**src/rtl/cpu16_core_param.sv**
```systemverilog
// cpu16_core_param
//   Parametrised multicycle accumulator CPU. Instructions are fetched over a
//   req/ack instruction port. Data loads and stores go over a separate req/ack
//   data port. The core also has a hardware return-address stack and a
//   latched output port.
//
// Ports
//   clock        in   1       system clock, rising edge
//   reset        in   1       asynchronous, active-high
//   imem_req     out  1       instruction fetch request, held until imem_ack
//   imem_addr    out  ADDR_W  fetch address (= pc)
//   imem_ack     in   1       fetch data valid this cycle
//   imem_rdata   in   DATA_W  instruction word
//   dmem_req     out  1       data access request, held until dmem_ack
//   dmem_we      out  1       1 = write, 0 = read
//   dmem_addr    out  ADDR_W  data address (instruction address field)
//   dmem_wdata   out  DATA_W  store data (selected register)
//   dmem_ack     in   1       access complete / read data valid this cycle
//   dmem_rdata   in   DATA_W  read data
//   io_in        in   DATA_W  input port, sampled by IN
//   io_out       out  DATA_W  output latch, written by OUT
//   io_out_valid out  1       one-cycle pulse when io_out updates
//   pc           out  ADDR_W  program counter
//   halted       out  1       core executed HALT
//   fault        out  1       return-stack overflow/underflow trap
module cpu16_core_param #(
    parameter int DATA_W      = 16,
    parameter int ADDR_W      = 8,
    parameter int NREG        = 4,
    parameter int STACK_DEPTH = 8
) (
    input  logic              clock,
    input  logic              reset,
    output logic              imem_req,
    output logic [ADDR_W-1:0] imem_addr,
    input  logic              imem_ack,
    input  logic [DATA_W-1:0] imem_rdata,
    output logic              dmem_req,
    output logic              dmem_we,
    output logic [ADDR_W-1:0] dmem_addr,
    output logic [DATA_W-1:0] dmem_wdata,
    input  logic              dmem_ack,
    input  logic [DATA_W-1:0] dmem_rdata,
    input  logic [DATA_W-1:0] io_in,
    output logic [DATA_W-1:0] io_out,
    output logic              io_out_valid,
    output logic [ADDR_W-1:0] pc,
    output logic              halted,
    output logic              fault
);

    localparam int RSEL_W = (NREG > 1) ? $clog2(NREG) : 1;
    localparam int SIDX_W = (STACK_DEPTH > 1) ? $clog2(STACK_DEPTH) : 1;
    localparam int SP_W   = SIDX_W + 1;
    localparam logic [SP_W-1:0] SP_FULL = SP_W'(STACK_DEPTH);

    localparam logic [5:0] OP_ADD   = 6'd0;
    localparam logic [5:0] OP_STORE = 6'd1;
    localparam logic [5:0] OP_LOAD  = 6'd2;
    localparam logic [5:0] OP_JUMP  = 6'd3;
    localparam logic [5:0] OP_JNEG  = 6'd4;
    localparam logic [5:0] OP_SUB   = 6'd5;
    localparam logic [5:0] OP_XOR   = 6'd6;
    localparam logic [5:0] OP_OR    = 6'd7;
    localparam logic [5:0] OP_AND   = 6'd8;
    localparam logic [5:0] OP_JPOS  = 6'd9;
    localparam logic [5:0] OP_JZERO = 6'd10;
    localparam logic [5:0] OP_ADDI  = 6'd11;
    localparam logic [5:0] OP_SHL   = 6'd12;
    localparam logic [5:0] OP_SHR   = 6'd13;
    localparam logic [5:0] OP_IN    = 6'd14;
    localparam logic [5:0] OP_OUT   = 6'd15;
    localparam logic [5:0] OP_CALL  = 6'd16;
    localparam logic [5:0] OP_RET   = 6'd17;
    localparam logic [5:0] OP_HALT  = 6'd63;

    typedef enum logic [2:0] {
        S_FETCH, S_DECODE, S_DREAD, S_DWRITE, S_HALT, S_FAULT
    } state_t;

    state_t              state_q, state_d;
    logic [ADDR_W-1:0]   pc_q, pc_d;
    logic [DATA_W-1:0]   ir_q, ir_d;
    logic [SP_W-1:0]     sp_q, sp_d, sp_m1;
    logic [DATA_W-1:0]   io_out_q, io_out_d;
    logic                io_out_valid_q, io_out_valid_d;
    logic                halted_q, halted_d;
    logic                fault_q, fault_d;
    logic [DATA_W-1:0]   regs_q [NREG];
    logic [ADDR_W-1:0]   stack_q [STACK_DEPTH];

    logic                reg_we;
    logic [DATA_W-1:0]   reg_wdata;
    logic                push_en;

    logic [5:0]          op;
    logic [RSEL_W-1:0]   rs;
    logic [ADDR_W-1:0]   a;
    logic [DATA_W-1:0]   rval;

    assign op    = ir_q[DATA_W-1 -: 6];
    assign rs    = ir_q[ADDR_W+RSEL_W-1:ADDR_W];
    assign a     = ir_q[ADDR_W-1:0];
    assign rval  = regs_q[rs];
    assign sp_m1 = sp_q - 1'b1;

    // Memory-operand ALU; anything that is not a two-operand op is LOAD.
    function automatic logic [DATA_W-1:0] alu(input logic [5:0]        f,
                                              input logic [DATA_W-1:0] x,
                                              input logic [DATA_W-1:0] y);
        case (f)
            OP_ADD:  return x + y;
            OP_SUB:  return x - y;
            OP_XOR:  return x ^ y;
            OP_OR:   return x | y;
            OP_AND:  return x & y;
            default: return y;
        endcase
    endfunction

    // State register
    always_ff @(posedge clock or posedge reset) begin
        if (reset) state_q <= S_FETCH;
        else       state_q <= state_d;
    end

    // Next-state logic
    always_comb begin
        state_d = state_q;
        case (state_q)
            S_FETCH:  if (imem_ack) state_d = S_DECODE;
            S_DECODE: begin
                case (op)
                    OP_ADD, OP_SUB, OP_XOR, OP_OR, OP_AND, OP_LOAD: state_d = S_DREAD;
                    OP_STORE: state_d = S_DWRITE;
                    OP_CALL:  state_d = (sp_q == SP_FULL) ? S_FAULT : S_FETCH;
                    OP_RET:   state_d = (sp_q == '0) ? S_FAULT : S_FETCH;
                    OP_HALT:  state_d = S_HALT;
                    default:  state_d = S_FETCH;
                endcase
            end
            S_DREAD:  if (dmem_ack) state_d = S_FETCH;
            S_DWRITE: if (dmem_ack) state_d = S_FETCH;
            default:  state_d = state_q;
        endcase
    end

    // Datapath next-state: single register write port, stack push/pop
    always_comb begin
        pc_d           = pc_q;
        ir_d           = ir_q;
        sp_d           = sp_q;
        push_en        = 1'b0;
        reg_we         = 1'b0;
        reg_wdata      = rval;
        io_out_d       = io_out_q;
        io_out_valid_d = 1'b0;
        halted_d       = halted_q;
        fault_d        = fault_q;
        case (state_q)
            S_FETCH: begin
                if (imem_ack) begin
                    ir_d = imem_rdata;
                    pc_d = pc_q + 1'b1;
                end
            end
            S_DECODE: begin
                case (op)
                    OP_JUMP:  pc_d = a;
                    OP_JNEG:  if (rval[DATA_W-1]) pc_d = a;
                    OP_JZERO: if (rval == '0) pc_d = a;
                    OP_JPOS:  if (!rval[DATA_W-1] && (rval != '0)) pc_d = a;
                    OP_ADDI: begin
                        reg_we    = 1'b1;
                        reg_wdata = rval + DATA_W'(a);
                    end
                    OP_SHL: begin
                        reg_we    = 1'b1;
                        reg_wdata = rval << a[3:0];
                    end
                    OP_SHR: begin
                        reg_we    = 1'b1;
                        reg_wdata = rval >> a[3:0];
                    end
                    OP_IN: begin
                        reg_we    = 1'b1;
                        reg_wdata = io_in;
                    end
                    OP_OUT: begin
                        io_out_d       = rval;
                        io_out_valid_d = 1'b1;
                    end
                    OP_CALL: begin
                        // pc already points past the CALL, so it is the return address
                        if (sp_q == SP_FULL) begin
                            fault_d = 1'b1;
                        end else begin
                            push_en = 1'b1;
                            sp_d    = sp_q + 1'b1;
                            pc_d    = a;
                        end
                    end
                    OP_RET: begin
                        if (sp_q == '0) begin
                            fault_d = 1'b1;
                        end else begin
                            sp_d = sp_m1;
                            pc_d = stack_q[sp_m1[SIDX_W-1:0]];
                        end
                    end
                    OP_HALT:  halted_d = 1'b1;
                    default:  ;
                endcase
            end
            S_DREAD: begin
                if (dmem_ack) begin
                    reg_we    = 1'b1;
                    reg_wdata = alu(op, rval, dmem_rdata);
                end
            end
            default: ;
        endcase
    end

    always_ff @(posedge clock or posedge reset) begin
        if (reset) begin
            pc_q           <= '0;
            ir_q           <= '0;
            sp_q           <= '0;
            io_out_q       <= '0;
            io_out_valid_q <= 1'b0;
            halted_q       <= 1'b0;
            fault_q        <= 1'b0;
            for (int i = 0; i < NREG; i++) regs_q[i] <= '0;
        end else begin
            pc_q           <= pc_d;
            ir_q           <= ir_d;
            sp_q           <= sp_d;
            io_out_q       <= io_out_d;
            io_out_valid_q <= io_out_valid_d;
            halted_q       <= halted_d;
            fault_q        <= fault_d;
            if (reg_we) regs_q[rs] <= reg_wdata;
        end
    end

    // Stack contents are only meaningful below sp, so they need no reset.
    always_ff @(posedge clock) begin
        if (push_en) stack_q[sp_q[SIDX_W-1:0]] <= pc_q;
    end

    // Outputs; requests are gated by reset so they drop the moment reset rises.
    always_comb begin
        imem_req   = (state_q == S_FETCH) && !reset;
        imem_addr  = pc_q;
        dmem_req   = ((state_q == S_DREAD) || (state_q == S_DWRITE)) && !reset;
        dmem_we    = (state_q == S_DWRITE) && !reset;
        dmem_addr  = a;
        dmem_wdata = rval;
    end

    assign io_out       = io_out_q;
    assign io_out_valid = io_out_valid_q;
    assign pc           = pc_q;
    assign halted       = halted_q;
    assign fault        = fault_q;

endmodule

```
**config.mk**
```make
export PLATFORM = ihp-sg13g2
export DESIGN_NAME = cpu16_core_param
export DESIGN_NICKNAME = d
export VERILOG_FILES = /design/src/rtl/cpu16_core_param.sv
export SDC_FILE = /design/constraint.sdc
export NUM_CORES = 1
export LEC_CHECK = 0
export ABC_AREA = 1
export BUFFER_PORTS_ARGS = -buffer_cell sg13g2_buf_2
export CAP_MARGIN = 20
export CORE_MARGIN = 22
export CORE_UTILIZATION = 59
export DETAILED_ROUTE_END_ITERATION = 10
export PLACE_DENSITY_LB_ADDON = 0.08
export RECOVER_POWER = 100
export SLEW_MARGIN = 40
export SYNTH_ARGS = -nofsm -noshare
export SYNTH_HDL_FRONTEND = slang
export SYNTH_SLANG_ARGS = --single-unit
```
**constraint.sdc**
```tcl
create_clock -name clock -period 5.9 [get_ports clock]
set_clock_uncertainty 0.1 [all_clocks]
set_input_delay 0.295 -clock clock [delete_from_list [all_inputs] [get_ports clock]]
set_output_delay 0.295 -clock clock [all_outputs]
set_load 0.02 [all_outputs]
```
### Word level (Yosys, flattened, before mapping)

Memories as Yosys holds them, arrays and structs flattened.
Cells that the tools add are included.

* bits in registers: 114
* RAM bits: 64
* input port bits: 52
* output and inout bits: 62
* logic and storage cells: 127
* memories kept: 1

Memory list
* stack_q: depth 8, width 8, rd ports 1, clocked after Yosys merged registers in 0, write ports 1, RTL line 90 `logic [ADDR_W-1:0] stack_q [STACK_DEPTH];`

* add/subtract/negate cells: 6
* order comparisons: 2
* equality and inequality tests: 34
* shift-type cells: 2
* muxes and demuxes: 40
* bitwise operators: 4
* reductions and logical operators: 26

Operators with widths (number)
* $pmux 16 s5: 1
* $bwmux 64: 1
* $mux 16: 4
* $pmux 16 s4: 1
* $eq 6x4->1 const B: 8
* $mux 8: 6
* $pmux 8 s6: 1
* $bmux 16 s2: 1
* $demux 16 s2: 1
* $pmux 16 s2: 1
* $eq 6x3->1 const B: 4
* $add 16x16->16: 1
* $add 16x8->16: 1
* $and 16x16->16: 1
* $logic_not 16->1: 1
* $or 16x16->16: 1
* $pmux 8 s2: 1
* $reduce_bool 16->1: 1
* $shl 16x4->16: 1
* $shr 16x4->16: 1
* $sub 16x16->16: 1
* $xor 16x16->16: 1
* $ne 3x3->1 const B: 5
* $pmux 3 s5: 1
* other kinds (37): 68

### Longest topological paths before layout

Gate-level depths: netlist (run 1).

* word-level depth: 9
* gate-level depth with buffers: 30
* gate-level depth less buffers: 29

### Least setup slack after synthesis (run 1)

No wires, ideal clock.

* path type: in2reg
* from: in dmem_rdata[0]
* to: reg regs_q[63] (netlist bit)
* library setup time: 0.117 ns
* data arrival time: 2.177 ns
* required time: 5.683 ns
* setup slack: 3.506 ns
* stages: 29
* path buffers: 1
* cell sequence: buf_2 -> inv_1 -> nand3_1 -> nand2b_1 -> nor2_1 -> inv_1 -> nor2_1 -> nand3_1 -> nand2b_1 -> nor2_1 -> inv_1 -> nor2_1 -> a21oi_1 -> a21oi_1 -> xnor2_1 -> nor2_1 -> inv_1 -> nand2_1 -> inv_1 -> nand3_1 -> nand2_1 -> nand2_1 -> nand2_1 -> nand3_1 -> nand2_1 -> nand2_1 -> nand2_2 -> nand2_1 -> nand2_1

* word-level cells in the longest chain between the ends: 5

Ends and longest elaborated chain
* start: declaration: RTL line 43 `input logic [DATA_W-1:0] dmem_rdata,`
* $sub 16x16->16 / $add 16x16->16 (equally long branches): RTL line 113, 112
* $pmux 16 s5 *: RTL line 111 `case (f)`
* $mux 16 *: RTL line 216 `if (dmem_ack) begin`
* $pmux 16 s2 *: RTL line 160 `case (state_q)`
* $bwmux 64 *: RTL line 243 `if (reg_we) regs_q[rs] <= reg_wdata;`
* end signal: indexed assignment: RTL line 243
* end: declaration: RTL line 89 `logic [DATA_W-1:0] regs_q [NREG];`

Mark *: on every way between the ends. The rest lies on a longest branch, timed or not.
A chain may end at the register's enable or synchronous reset.

### Final worst setup path (run 1)

* from: reg ir_q[9]
* to: reg regs_q[28] (netlist bit)

* word-level cells in the longest chain between the ends: 9

Ends and longest elaborated chain
* start: declaration: RTL line 83 `logic [DATA_W-1:0] ir_q, ir_d;`
* start signal: assignment: RTL line 237 `ir_q <= ir_d;`
* $not 2->3 (implied by the code) *: RTL line 104, 243
* $bmux 16 s2: RTL line 104 `assign rval = regs_q[rs];`
* $mux 16 (implied by the code) (2 in series): RTL line 104
* $sub 16x16->16, or another cell as far along: RTL line 113 `OP_SUB: return x - y;`
* $pmux 16 s5: RTL line 111
* $mux 16: RTL line 216
* $pmux 16 s2: RTL line 160
* $bwmux 64 *: RTL line 243

Mark *: on every way between the ends. The rest lies on a longest branch, timed or not. The select of a mux whose other input is x is not followed.

==> results of run 1 <==
-- stage by stage --
stage,instance area (um^2),worst slack [ns]
after floorplan,21900,3.34
after CTS,24700,2.61
final,24600,2.41
after global routing,24600,2.02
after detailed placement,23000,2.66
after global placement,23000,2.70
-- power by group through the flow --
stage	Combinational, mW	Sequential (mW)	Clock [mW]
after floorplan	1.94	2.33	0
after global placement	2.82	2.35	0
after detailed placement	2.85	2.35	0
after CTS	2.87	2.34	1.23
after global routing	3.16	2.37	1.28
final	2.85	2.34	1.23
-- cells by family (layout without fill, tap and decap cells) --
family,Yosys count,count (layout),synth area share
xor gates and xnor gates,30,30,0.0203
other,1,64,0.000338
DFF,178,178,0.407
and+or+nand+nor,756,756,0.283
AOI/OAI and AO/OA,373,373,0.168
muxes,50,50,0.0423
buffers and inverters,264,466,0.0789
-- per-layer routing --
metal,vias up,routed length (um),part of all wire,track usage
Metal1,6088,-,-,-
Metal2,5851,25900,0.48,0.325
Metal3,559,23500,0.44,0.199
Metal4,16,4310,0.080,0.00856
Metal5,-,143,0.0027,0.000630
-- final cells by class --
cell class / count / area (um^2)
Multi-Input combinational cell: 1209 / 11000
Inverter: 149 / 820
Clock buffer: 49 / 1500
Fill cell: 1924 / 11400
Sequential cell: 178 / 8720
Timing Repair Buffer: 254 / 2020
Tie cell: 64 / 464
Clock inverter: 14 / 76.2
-- placed cells by master (no fill, tap or decap), types with 17 or more instances in the layout --
master	instances
a22oi_1	61
a221oi_1	17
nor2b_1	18
mux2_1	50
nand3_1	91
tiehi	64
nand2b_1	24
inv_1	158
nor3_1	17
a21oi_1	116
nand4_1	28
o21ai_1	173
nor2_1	151
buf_1	194
xnor2_1	27
dfrbpq_1	178
nand2_1	383
buf_8	33
buf_2	51
-- repair_timing --
action                                 in CTS  in global routing
setup buffers                               0                  0
hold buffers                                6                  3
endpoints found under the hold margin       6                  3
-- critical path, stage by stage, from the launching register on --
cell and delay (ns):
dfrbpq_1 0.23, nand2_1 0.18, inv_1 0.22, buf_1 0.24, a22oi_1 0.09, and2_1 0.21, inv_1 0.14, buf_1 0.19
nor2_1 0.06, inv_1 0.06, nand3_1 0.12, nand3_1 0.08, nand3_1 0.13, nand2_1 0.09, nand4_1 0.21, nor3_1 0.28
inv_1 0.10, nand3_1 0.06, nand4_1 0.12, nand2_1 0.07, nand3_1 0.24, nand2_1 0.08, nand2_1 0.05
-- registers in the layout, summed over array words and instances, names as in the netlist --
| register | flops |
|---|---|
| imem_addr | 8 |
| io_out | 16 |
| state_q | 3 |
| sp_q | 4 |
| fault | 1 |
| io_out_valid | 1 |
| stack_q | 64 |
| halted | 1 |
| ir_q | 16 |
| regs_q | 64 |
-- how the worst min path moves through the flow --
stage,to,slack [ns],cells past startpoint
floorplan,stack_q[6][6],0.17,2
global placement,stack_q[4][2],0.18,2
detailed placement,stack_q[4][2],0.18,2
CTS,ir_q[7],0.001,2
global route,ir_q[9],0.002,2
finish,ir_q[12],0.03,3
==> impl_results.md, run 1 <==
* # DRC at 0
* GRT overflow at 0
* Share of layout cells above drive strength 1 at 0.0600
* Fraction of post-synthesis cell area in the top cell type by area at 0.407
* Cell with the most instances after synthesis: nand2_1
* Total instance count after detailed placement at around 1800
* Number of max-fanout violations in the final report at 1
* Pwr/cell area at between 200 and 300 nW/um^2
* CP Data Required Time at 6.06 ns
* Area growth from synthesis to final layout at 14.7%
* CTS tree: built
* Post-synthesis instance area at between 20000 and 25000 um^2
* Power dissipated by switching net loads at roughly 2.6 mW
* Most numerous cell types in the synthesized netlist: nand2_1 (379), dfrbpq_1 (178), o21ai_1 (173), nor2_1 (149), inv_1 (144)
* Setup slack of the most critical reg-to-reg path at approximately 2.4 ns
* Max Fanout on Critical Path at 8
* Total I/O pin count at 114
* Syn Area/Cell at between 10 and 15 um^2
* Minimum hold slack at ~0.026 ns
* Startpoint Class: register
* Final cycle utilization of the critical path at 0.592
* Fmax at roughly 290 MHz
* Power share of the clock group at 0.191
* Count of final hold-check violations at 0
* Buffers added on ports at 113
* Tap cell count at 0
* Quantity of gates resized following cts at 0
* MaxCap Viol Count at 0
* Row count at 50
* Type of the setup path with the least slack: register to register
* Number of sinks driven by the clock tree at around 180
* Final weighted congestion in routability-driven placement at 0.521
* Largest buffer count on any clock path at 3
* Vert. Die Dim at ~230 um
* Total Routed Length at ~54000 um
* Initial antenna violation count at 0
* Depth of the most critical reg-to-reg path at 22
* Count of unique library cells instantiated by Yosys at 33
* Final #Nets at approximately 2000
* Global-route usage over all layers at 0.130
* Final Instance Count excl. Fillers at approximately 1900
* Failing checks: max-fanout violations
* Final count of negative-setup-slack endpoints at 0
* Detail Route Antenna Nets at 0
* Total Power at ~6.4 mW
* Yosys warnings at 1
* Clock transition time at the flip-flop clock pins of the worst setup and hold paths at about 0.030 ns
* Length of the first detailed-routing pass in iterations at 5
* Switching share of total power at 0.399
* Antenna Cells at 0
* Leakage dissipation at 822 nW
* Type of destination of the critical path: register
* Cells after synthesis at roughly 1700
* Iteration-0 DRC Markers at approximately 870
* IR Drop Worst-Case VDD at approximately 7.5 mV
* Reg2Reg Capture Point: regs_q[28]
* Number of synthesized register bits at 178
* Number of clock buffers inserted by TritonCTS at 49
* Root Buffer Master: buf_8
* Flip-flop cell with the highest count after synthesis: dfrbpq_1
* First element of the critical path: ir_q[9]
* Average routed wire per standard cell at approximately 28 um
* Worst-Skew Late Latency at 0.37 ns
* Part of the total power dissipated in sequential elements at 0.364
* Start point of the worst min-delay path: imem_rdata[12]
* Share of the yosys chip area belonging to registers at 0.407
* Capturing element of the worst setup path: regs_q[28]
* Number of global-route vias before repair at between 10000 and 15000
* Normalized max-slew margin at 0.738
* Cell taking the most area after synthesis: dfrbpq_1
* Data arrival time of the critical path at ~3.7 ns
* Max-slew violation count at 0
* Initial Utilization at 0.596
* Setup_tns at 0 ns
* HPWL reported at the end of detailed placement at 42500 um
* Setup repair after global routing missed its margin: no
* Total Die Area at 55100 um^2
* Per-cell via count in the routed design at approximately 6.5
* Design internal power at just under 4 mW
* Time the final worst path needs with I/O delays and setup at 3.49 ns
* Maximum level of the CTS H-tree at 5
* Core Box Area at ~36000 um^2
* Combinational power share at 0.445
* Run status: finished, violations left
* Hold/Removal Path Class: primary input to register
* Die outline width at 235 um
* Pin count of the biggest net entering global routing at 17
* Total via count in the routed design at about 13000
* Wire length of the first global-routing pass at between 80000 and 90000 um
* Beginning of the worst register-to-register path: ir_q[9]
* Final Core Density at 0.683
* Ranking of synthesized cells by area: dfrbpq_1 (41%), nand2_1 (13%), o21ai_1 (7.3%)
* Worst slew pin tran at 0.657 ns
No activity file was read; power rests on OpenSTA's default activity.
==> inputs of run 2 (changes only) <==
Clock period 5.9 ns to 3.3 ns, I/O delays scaled along.
==> impl_results.md, run 2 (same netlist as run 1, synthesis figures left out) <==
* Pre-CTS setup slack at 0.431 ns
* Time the final worst path needs with I/O delays and setup at between 3 and 4 ns
* Share of layout cells above drive strength 1 at 0.0646
* Final cycle utilization of the critical path at 0.911
* Total Power at between 10 and 15 mW
* Failing checks: max-fanout violations
* Register area at 8720 um^2
* Initial Utilization at 0.596
* Tap cell count at 0
* Die outline width at 235 um
* Final #Nets at 1975
* Run status: finished, violations left
* Clock transition time at the flip-flop clock pins of the worst setup and hold paths at ~0.030 ns
* Final count of negative-setup-slack endpoints at 0
* Worst-Skew Late Latency at 0.38 ns
* # DRC at 0
* HPWL reported at the end of detailed placement at ~43000 um
* Average routed wire per standard cell at about 28 um
* Worst path cell trace: inv_2 > nor2_2 > buf_1 > a22oi_1 > and3_1 > inv_1 > nand2_1 > nand3_1 > nand3_1 > nand3_1 > nand3_1 > nand2_2 > nand4_1 > nor3_2 > nand3_1 > nand3_1 > nand2_1 > a22oi_1 > nand2_1 > nand2_1 > nand2_1
* Vert. Die Dim at 235 um
* Total Routed Length at 54800 um
* Type of destination of the critical path: register
* CP Data Required Time at roughly 3.5 ns
* Buffers added on ports at 113
* Length of the first detailed-routing pass in iterations at 5
* Antenna Cells at 0
* Core Box Area at 36000 um^2
* Quantity of gates resized following cts at 0
* Per-cell via count in the routed design at around 6.5
* Number of max-fanout violations in the final report at 1
* Worst path bufs/invs at 3
* Pwr/cell area at roughly 470 nW/um^2
* Total Die Area at 55100 um^2
* Worst path setup slack after routing at between 0.2 and 0.3 ns
* Area growth from synthesis to final layout at 15.8%
* Final Instance Count excl. Fillers at 1935
* Commonest non-fill, non-tap cell in the layout: nand2_1
* Root Buffer Master: buf_8
* Count of final hold-check violations at 0
* Max-slew violation count at 0
* Minimum hold slack at roughly 0.044 ns
* Iteration-0 DRC Markers at about 970
* GRT overflow at 0
* CTS tree: built
* Hold/Removal Path Class: primary input to register
* Max Fanout on Critical Path at 8
* Post-CTS Repair Setup Buffers at 0
* Total instance count after detailed placement at approximately 1900
* Data arrival time of the critical path at around 3.2 ns
* Startpoint Class: register
* Worst slew pin tran at ~0.62 ns
* MaxCap Viol Count at 0
* Total via count in the routed design at around 13000
* Row count at 50
* Area used by multi-input combinational logic at 11000 um^2
* Setup_tns at 0 ns
* Normalized max-slew margin at 0.755
* Number of sinks driven by the clock tree at ~180
* Detail Route Antenna Nets at 0
* Number of global-route vias before repair at approximately 12000
* Most frequent cells in the layout: nand2_1 (380), buf_1 (201), dfrbpq_1 (178)
* Type of the setup path with the least slack: register to register
* Cell at the slowest stage of the critical path: inv_1
* Maximum level of the CTS H-tree at 5
* Global-route usage over all layers at 0.131
* Largest buffer count on any clock path at 3
* Wire length of the first global-routing pass at 83300 um
* IR Drop Worst-Case VDD at roughly 12 mV
* Final weighted congestion in routability-driven placement at just under 0.6
* Total I/O pin count at 114
* Number of clock buffers inserted by TritonCTS at between 40 and 50
* Layout fillers at approximately 1900
* Pin count of the biggest net entering global routing at 17
* Most repeated library cell on the critical path: nand3_1
* Leakage dissipation at between 800 and 900 nW
* Fmax at approximately 330 MHz
* Slowest cell delay on critical path at approximately 0.26 ns
* Setup repair after global routing missed its margin: no
* Initial antenna violation count at 0
* Dominant delay contributor by cell family on the critical path: simple AND/OR/NAND/NOR gates
run 2: metal layers:
metal | vias up | global-route usage | wire length (um)
Metal3 | 656 | 0.198 | 23600
Metal4 | 10 | 0.0164 | 5380
Metal2 | 5808 | 0.327 | 25800
Metal5 | - | 0 | 16
Metal1 | 6125 | - | -
run 2: area by class of cell:
| class | instances | area share |
|---|---|---|
| tie cells | 64 | 0.0187 |
| repair buffers | 272 | 0.0894 |
| clock buffers | 49 | 0.0606 |
| multi-input cells | 1209 | 0.444 |
| clock inverters | 14 | 0.00307 |
| inverters | 149 | 0.0330 |
| flip-flops and latches | 178 | 0.351 |
run 2: power breakdown:
group | internal (mW) | switching, mW
registers | 3.86 | 0.325
clock network | 1.45 | 0.765
logic | 1.62 | 3.58
total | 6.93 | 4.67
run 2: through the flow:
step | util | instance area (um^2)
2_1_floorplan | - | 21900
6_report | 0.689 | 24800
4_1_cts | 0.693 | 24900
3_5_place_dp | 0.642 | 23100
5_1_grt | 0.689 | 24800
3_3_place_gp | 0.642 | 23100
run 2: timing repair:
item,4_1_cts,5_1_grt
endpoints found under the hold margin,16,0
endpoints found under the setup margin,0,0
hold buffers,16,0
run 2: tightest hold or removal path, cell delays in order:
cell	delay (ns)
buf_2	0.07
nand3_1	0.15
a21oi_1	0.09
run 2: path summary, 6_finish.rpt:
path / startpoint / end / slack [ns] / cells past startpoint
min: imem_ack / ir_q[8] / 0.04 / 3
min reg2reg: stack_q[3][1] / stack_q[3][1] / 0.19 / 2
min in group asynchronous: reset / regs_q[34] / 0.21 / 3
max reg2reg: ir_q[8] / regs_q[30] / 0.29 / 21
max in group asynchronous: reset / io_out[1] / 2.22 / 5
max: ir_q[8] / regs_q[30] / 0.29 / 21
==> inputs of run 3 (changes only) <==
Settings changed: CORE_UTILIZATION 59 to 45.
==> impl_results.md, run 3 (same netlist as run 1, synthesis figures left out) <==
* Total Die Area at just under 70000 um^2
* Vert. Die Dim at about 260 um
* Final count of negative-setup-slack endpoints at 0
* Root Buffer Master: buf_8
* Iteration-0 DRC Markers at between 700 and 800
* Pin count of the biggest net entering global routing at 17
* HPWL reported at the end of detailed placement at between 40000 and 50000 um
* Commonest non-fill, non-tap cell in the layout: nand2_1
* Setup repair after global routing missed its margin: no
* Area growth from synthesis to final layout at 16.0%
* Die outline width at ~260 um
* Type of destination of the critical path: register
* Type of the setup path with the least slack: register to register
* Global-route usage over all layers at 0.109
* Leakage dissipation at approximately 1500 nW
* Average routed wire per standard cell at 29.5 um
* CP Data Required Time at roughly 3.5 ns
* Final cycle utilization of the critical path at 0.920
* MaxCap Viol Count at 0
* DR WL Metal3 at roughly 25000 um
* Number of global-route vias before repair at 12000
* Most frequent cells in the layout: nand2_1 (381), buf_1 (209), dfrbpq_1 (178)
* Startpoint Class: register
* Initial antenna violation count at 0
* Initial Utilization at 0.457
* Fmax at between 300 and 400 MHz
* Pwr/cell area at about 470 nW/um^2
* Metal2 layer wirelength in the final routing at slightly below 30000 um
* Number of sinks driven by the clock tree at 178
* Run status: finished, violations left
* Share of layout cells above drive strength 1 at 0.0638
* Worst slew pin tran at roughly 0.47 ns
* CTS tree: built
* Number of max-fanout violations in the final report at 1
* Row count at 57
* Slowest cell delay on critical path at approximately 0.23 ns
* Largest buffer count on any clock path at 3
* Length of the first detailed-routing pass in iterations at 6
* Failing checks: max-fanout violations
* Detail Route Antenna Nets at 0
* Max-slew violation count at 0
* Total via count in the routed design at 12400
* Max Fanout on Critical Path at 8
* # DRC at 0
* Per-cell via count in the routed design at roughly 6.4
* Cell at the slowest stage of the critical path: dfrbpq_1
* Wire length on Metal4 at 3500 um
* GRT overflow at 0
* Antenna Cells at 0
* Final #Nets at between 1500 and 2000
* Clock transition time at the flip-flop clock pins of the worst setup and hold paths at 0.03 ns
* Data arrival time of the critical path at about 3.2 ns
* Buffers added on ports at around 110
* Total Routed Length at between 50000 and 60000 um
* Final weighted congestion in routability-driven placement at roughly 0.55
* Normalized max-slew margin at 0.814
* Maximum level of the CTS H-tree at 5
* IR Drop Worst-Case VDD at 17.5 mV
* Setup_tns at 0 ns
* Total instance count after detailed placement at about 1900
* Core Box Area at around 47000 um^2
* Final Instance Count excl. Fillers at ~1900
* Number of clock buffers inserted by TritonCTS at 49
* Total I/O pin count at approximately 110
* Wire length of the first global-routing pass at around 86000 um
* Count of final hold-check violations at 0
* Worst-Skew Late Latency at ~0.38 ns
* Tap cell count at 0
* Time the final worst path needs with I/O delays and setup at 3.03 ns
* Hold/Removal Path Class: primary input to register
-- run 3: worst max-delay path: cells and delay by family, from the launching register on --
kind	cells	cell delay [ns]
AOI/OAI and AO/OA	4	0.41
buffers and inverters	1	0.20
DFF	1	0.23
and+or+nand+nor	20	2.00
-- run 3: area by class of cell --
cell class              instances  area (um^2)
flip-flops and latches        178         8720
inverters                     149          820
fillers                      2853        22100
clock buffers                  49         1500
multi-input cells            1209        11000
clock inverters                14         76.2
repair buffers                280         2280
tie cells                      64          464
-- run 3: final timing paths --
| kind | slack [ns] | cells past startpoint | end | from |
|---|---|---|---|---|
| max | 0.27 | 25 | regs_q[13] | ir_q[9] |
| min | 0.1 | 3 | ir_q[8] | imem_ack |
| max reg2reg | 0.27 | 25 | regs_q[13] | ir_q[9] |
| min reg2reg | 0.19 | 2 | stack_q[0][1] | stack_q[0][1] |
| max in group asynchronous | 2.17 | 5 | io_out[5] | reset |
| min in group asynchronous | 0.11 | 2 | sp_q[3] | reset |
-- run 3: timing repair --
action / CTS / global route
resized for setup: 0 / 0
endpoints found under the setup margin: 0 / 8
hold buffers: 16 / 0
endpoints found under the hold margin: 16 / 0
setup buffers: 0 / 1
-- run 3: power breakdown --
part | total, mW | switching (mW) | internal [mW]
clock network | 2.21 | 0.753 | 1.45
logic | 5.24 | 3.59 | 1.65
registers | 4.18 | 0.322 | 3.86
total | 11.6 | 4.66 | 6.96
-- run 3: routing by layer --
layer / vias up / global-route usage / part of all wire
Metal3: 471 / 0.165 / 0.43
Metal1: 6148 / - / -
Metal4: 6 / 0.00816 / 0.061
Metal2: 5823 / 0.275 / 0.51
Metal5: - / 0 / 0.00073
-- run 3: stage by stage --
step	cell area [um^2]	hold slack, ns	power, mW	worst slack, ns	util
after floorplan	21900	0.166	7.63	0.872	-
after global placement	23200	0.178	9.42	0.303	0.493
after detailed placement	23200	0.182	9.45	0.263	0.493
after CTS	25000	0.0663	11.7	0.268	0.532
after global routing	24900	0.0935	12.3	0.0441	0.530
final	24900	0.0998	11.6	0.265	0.530
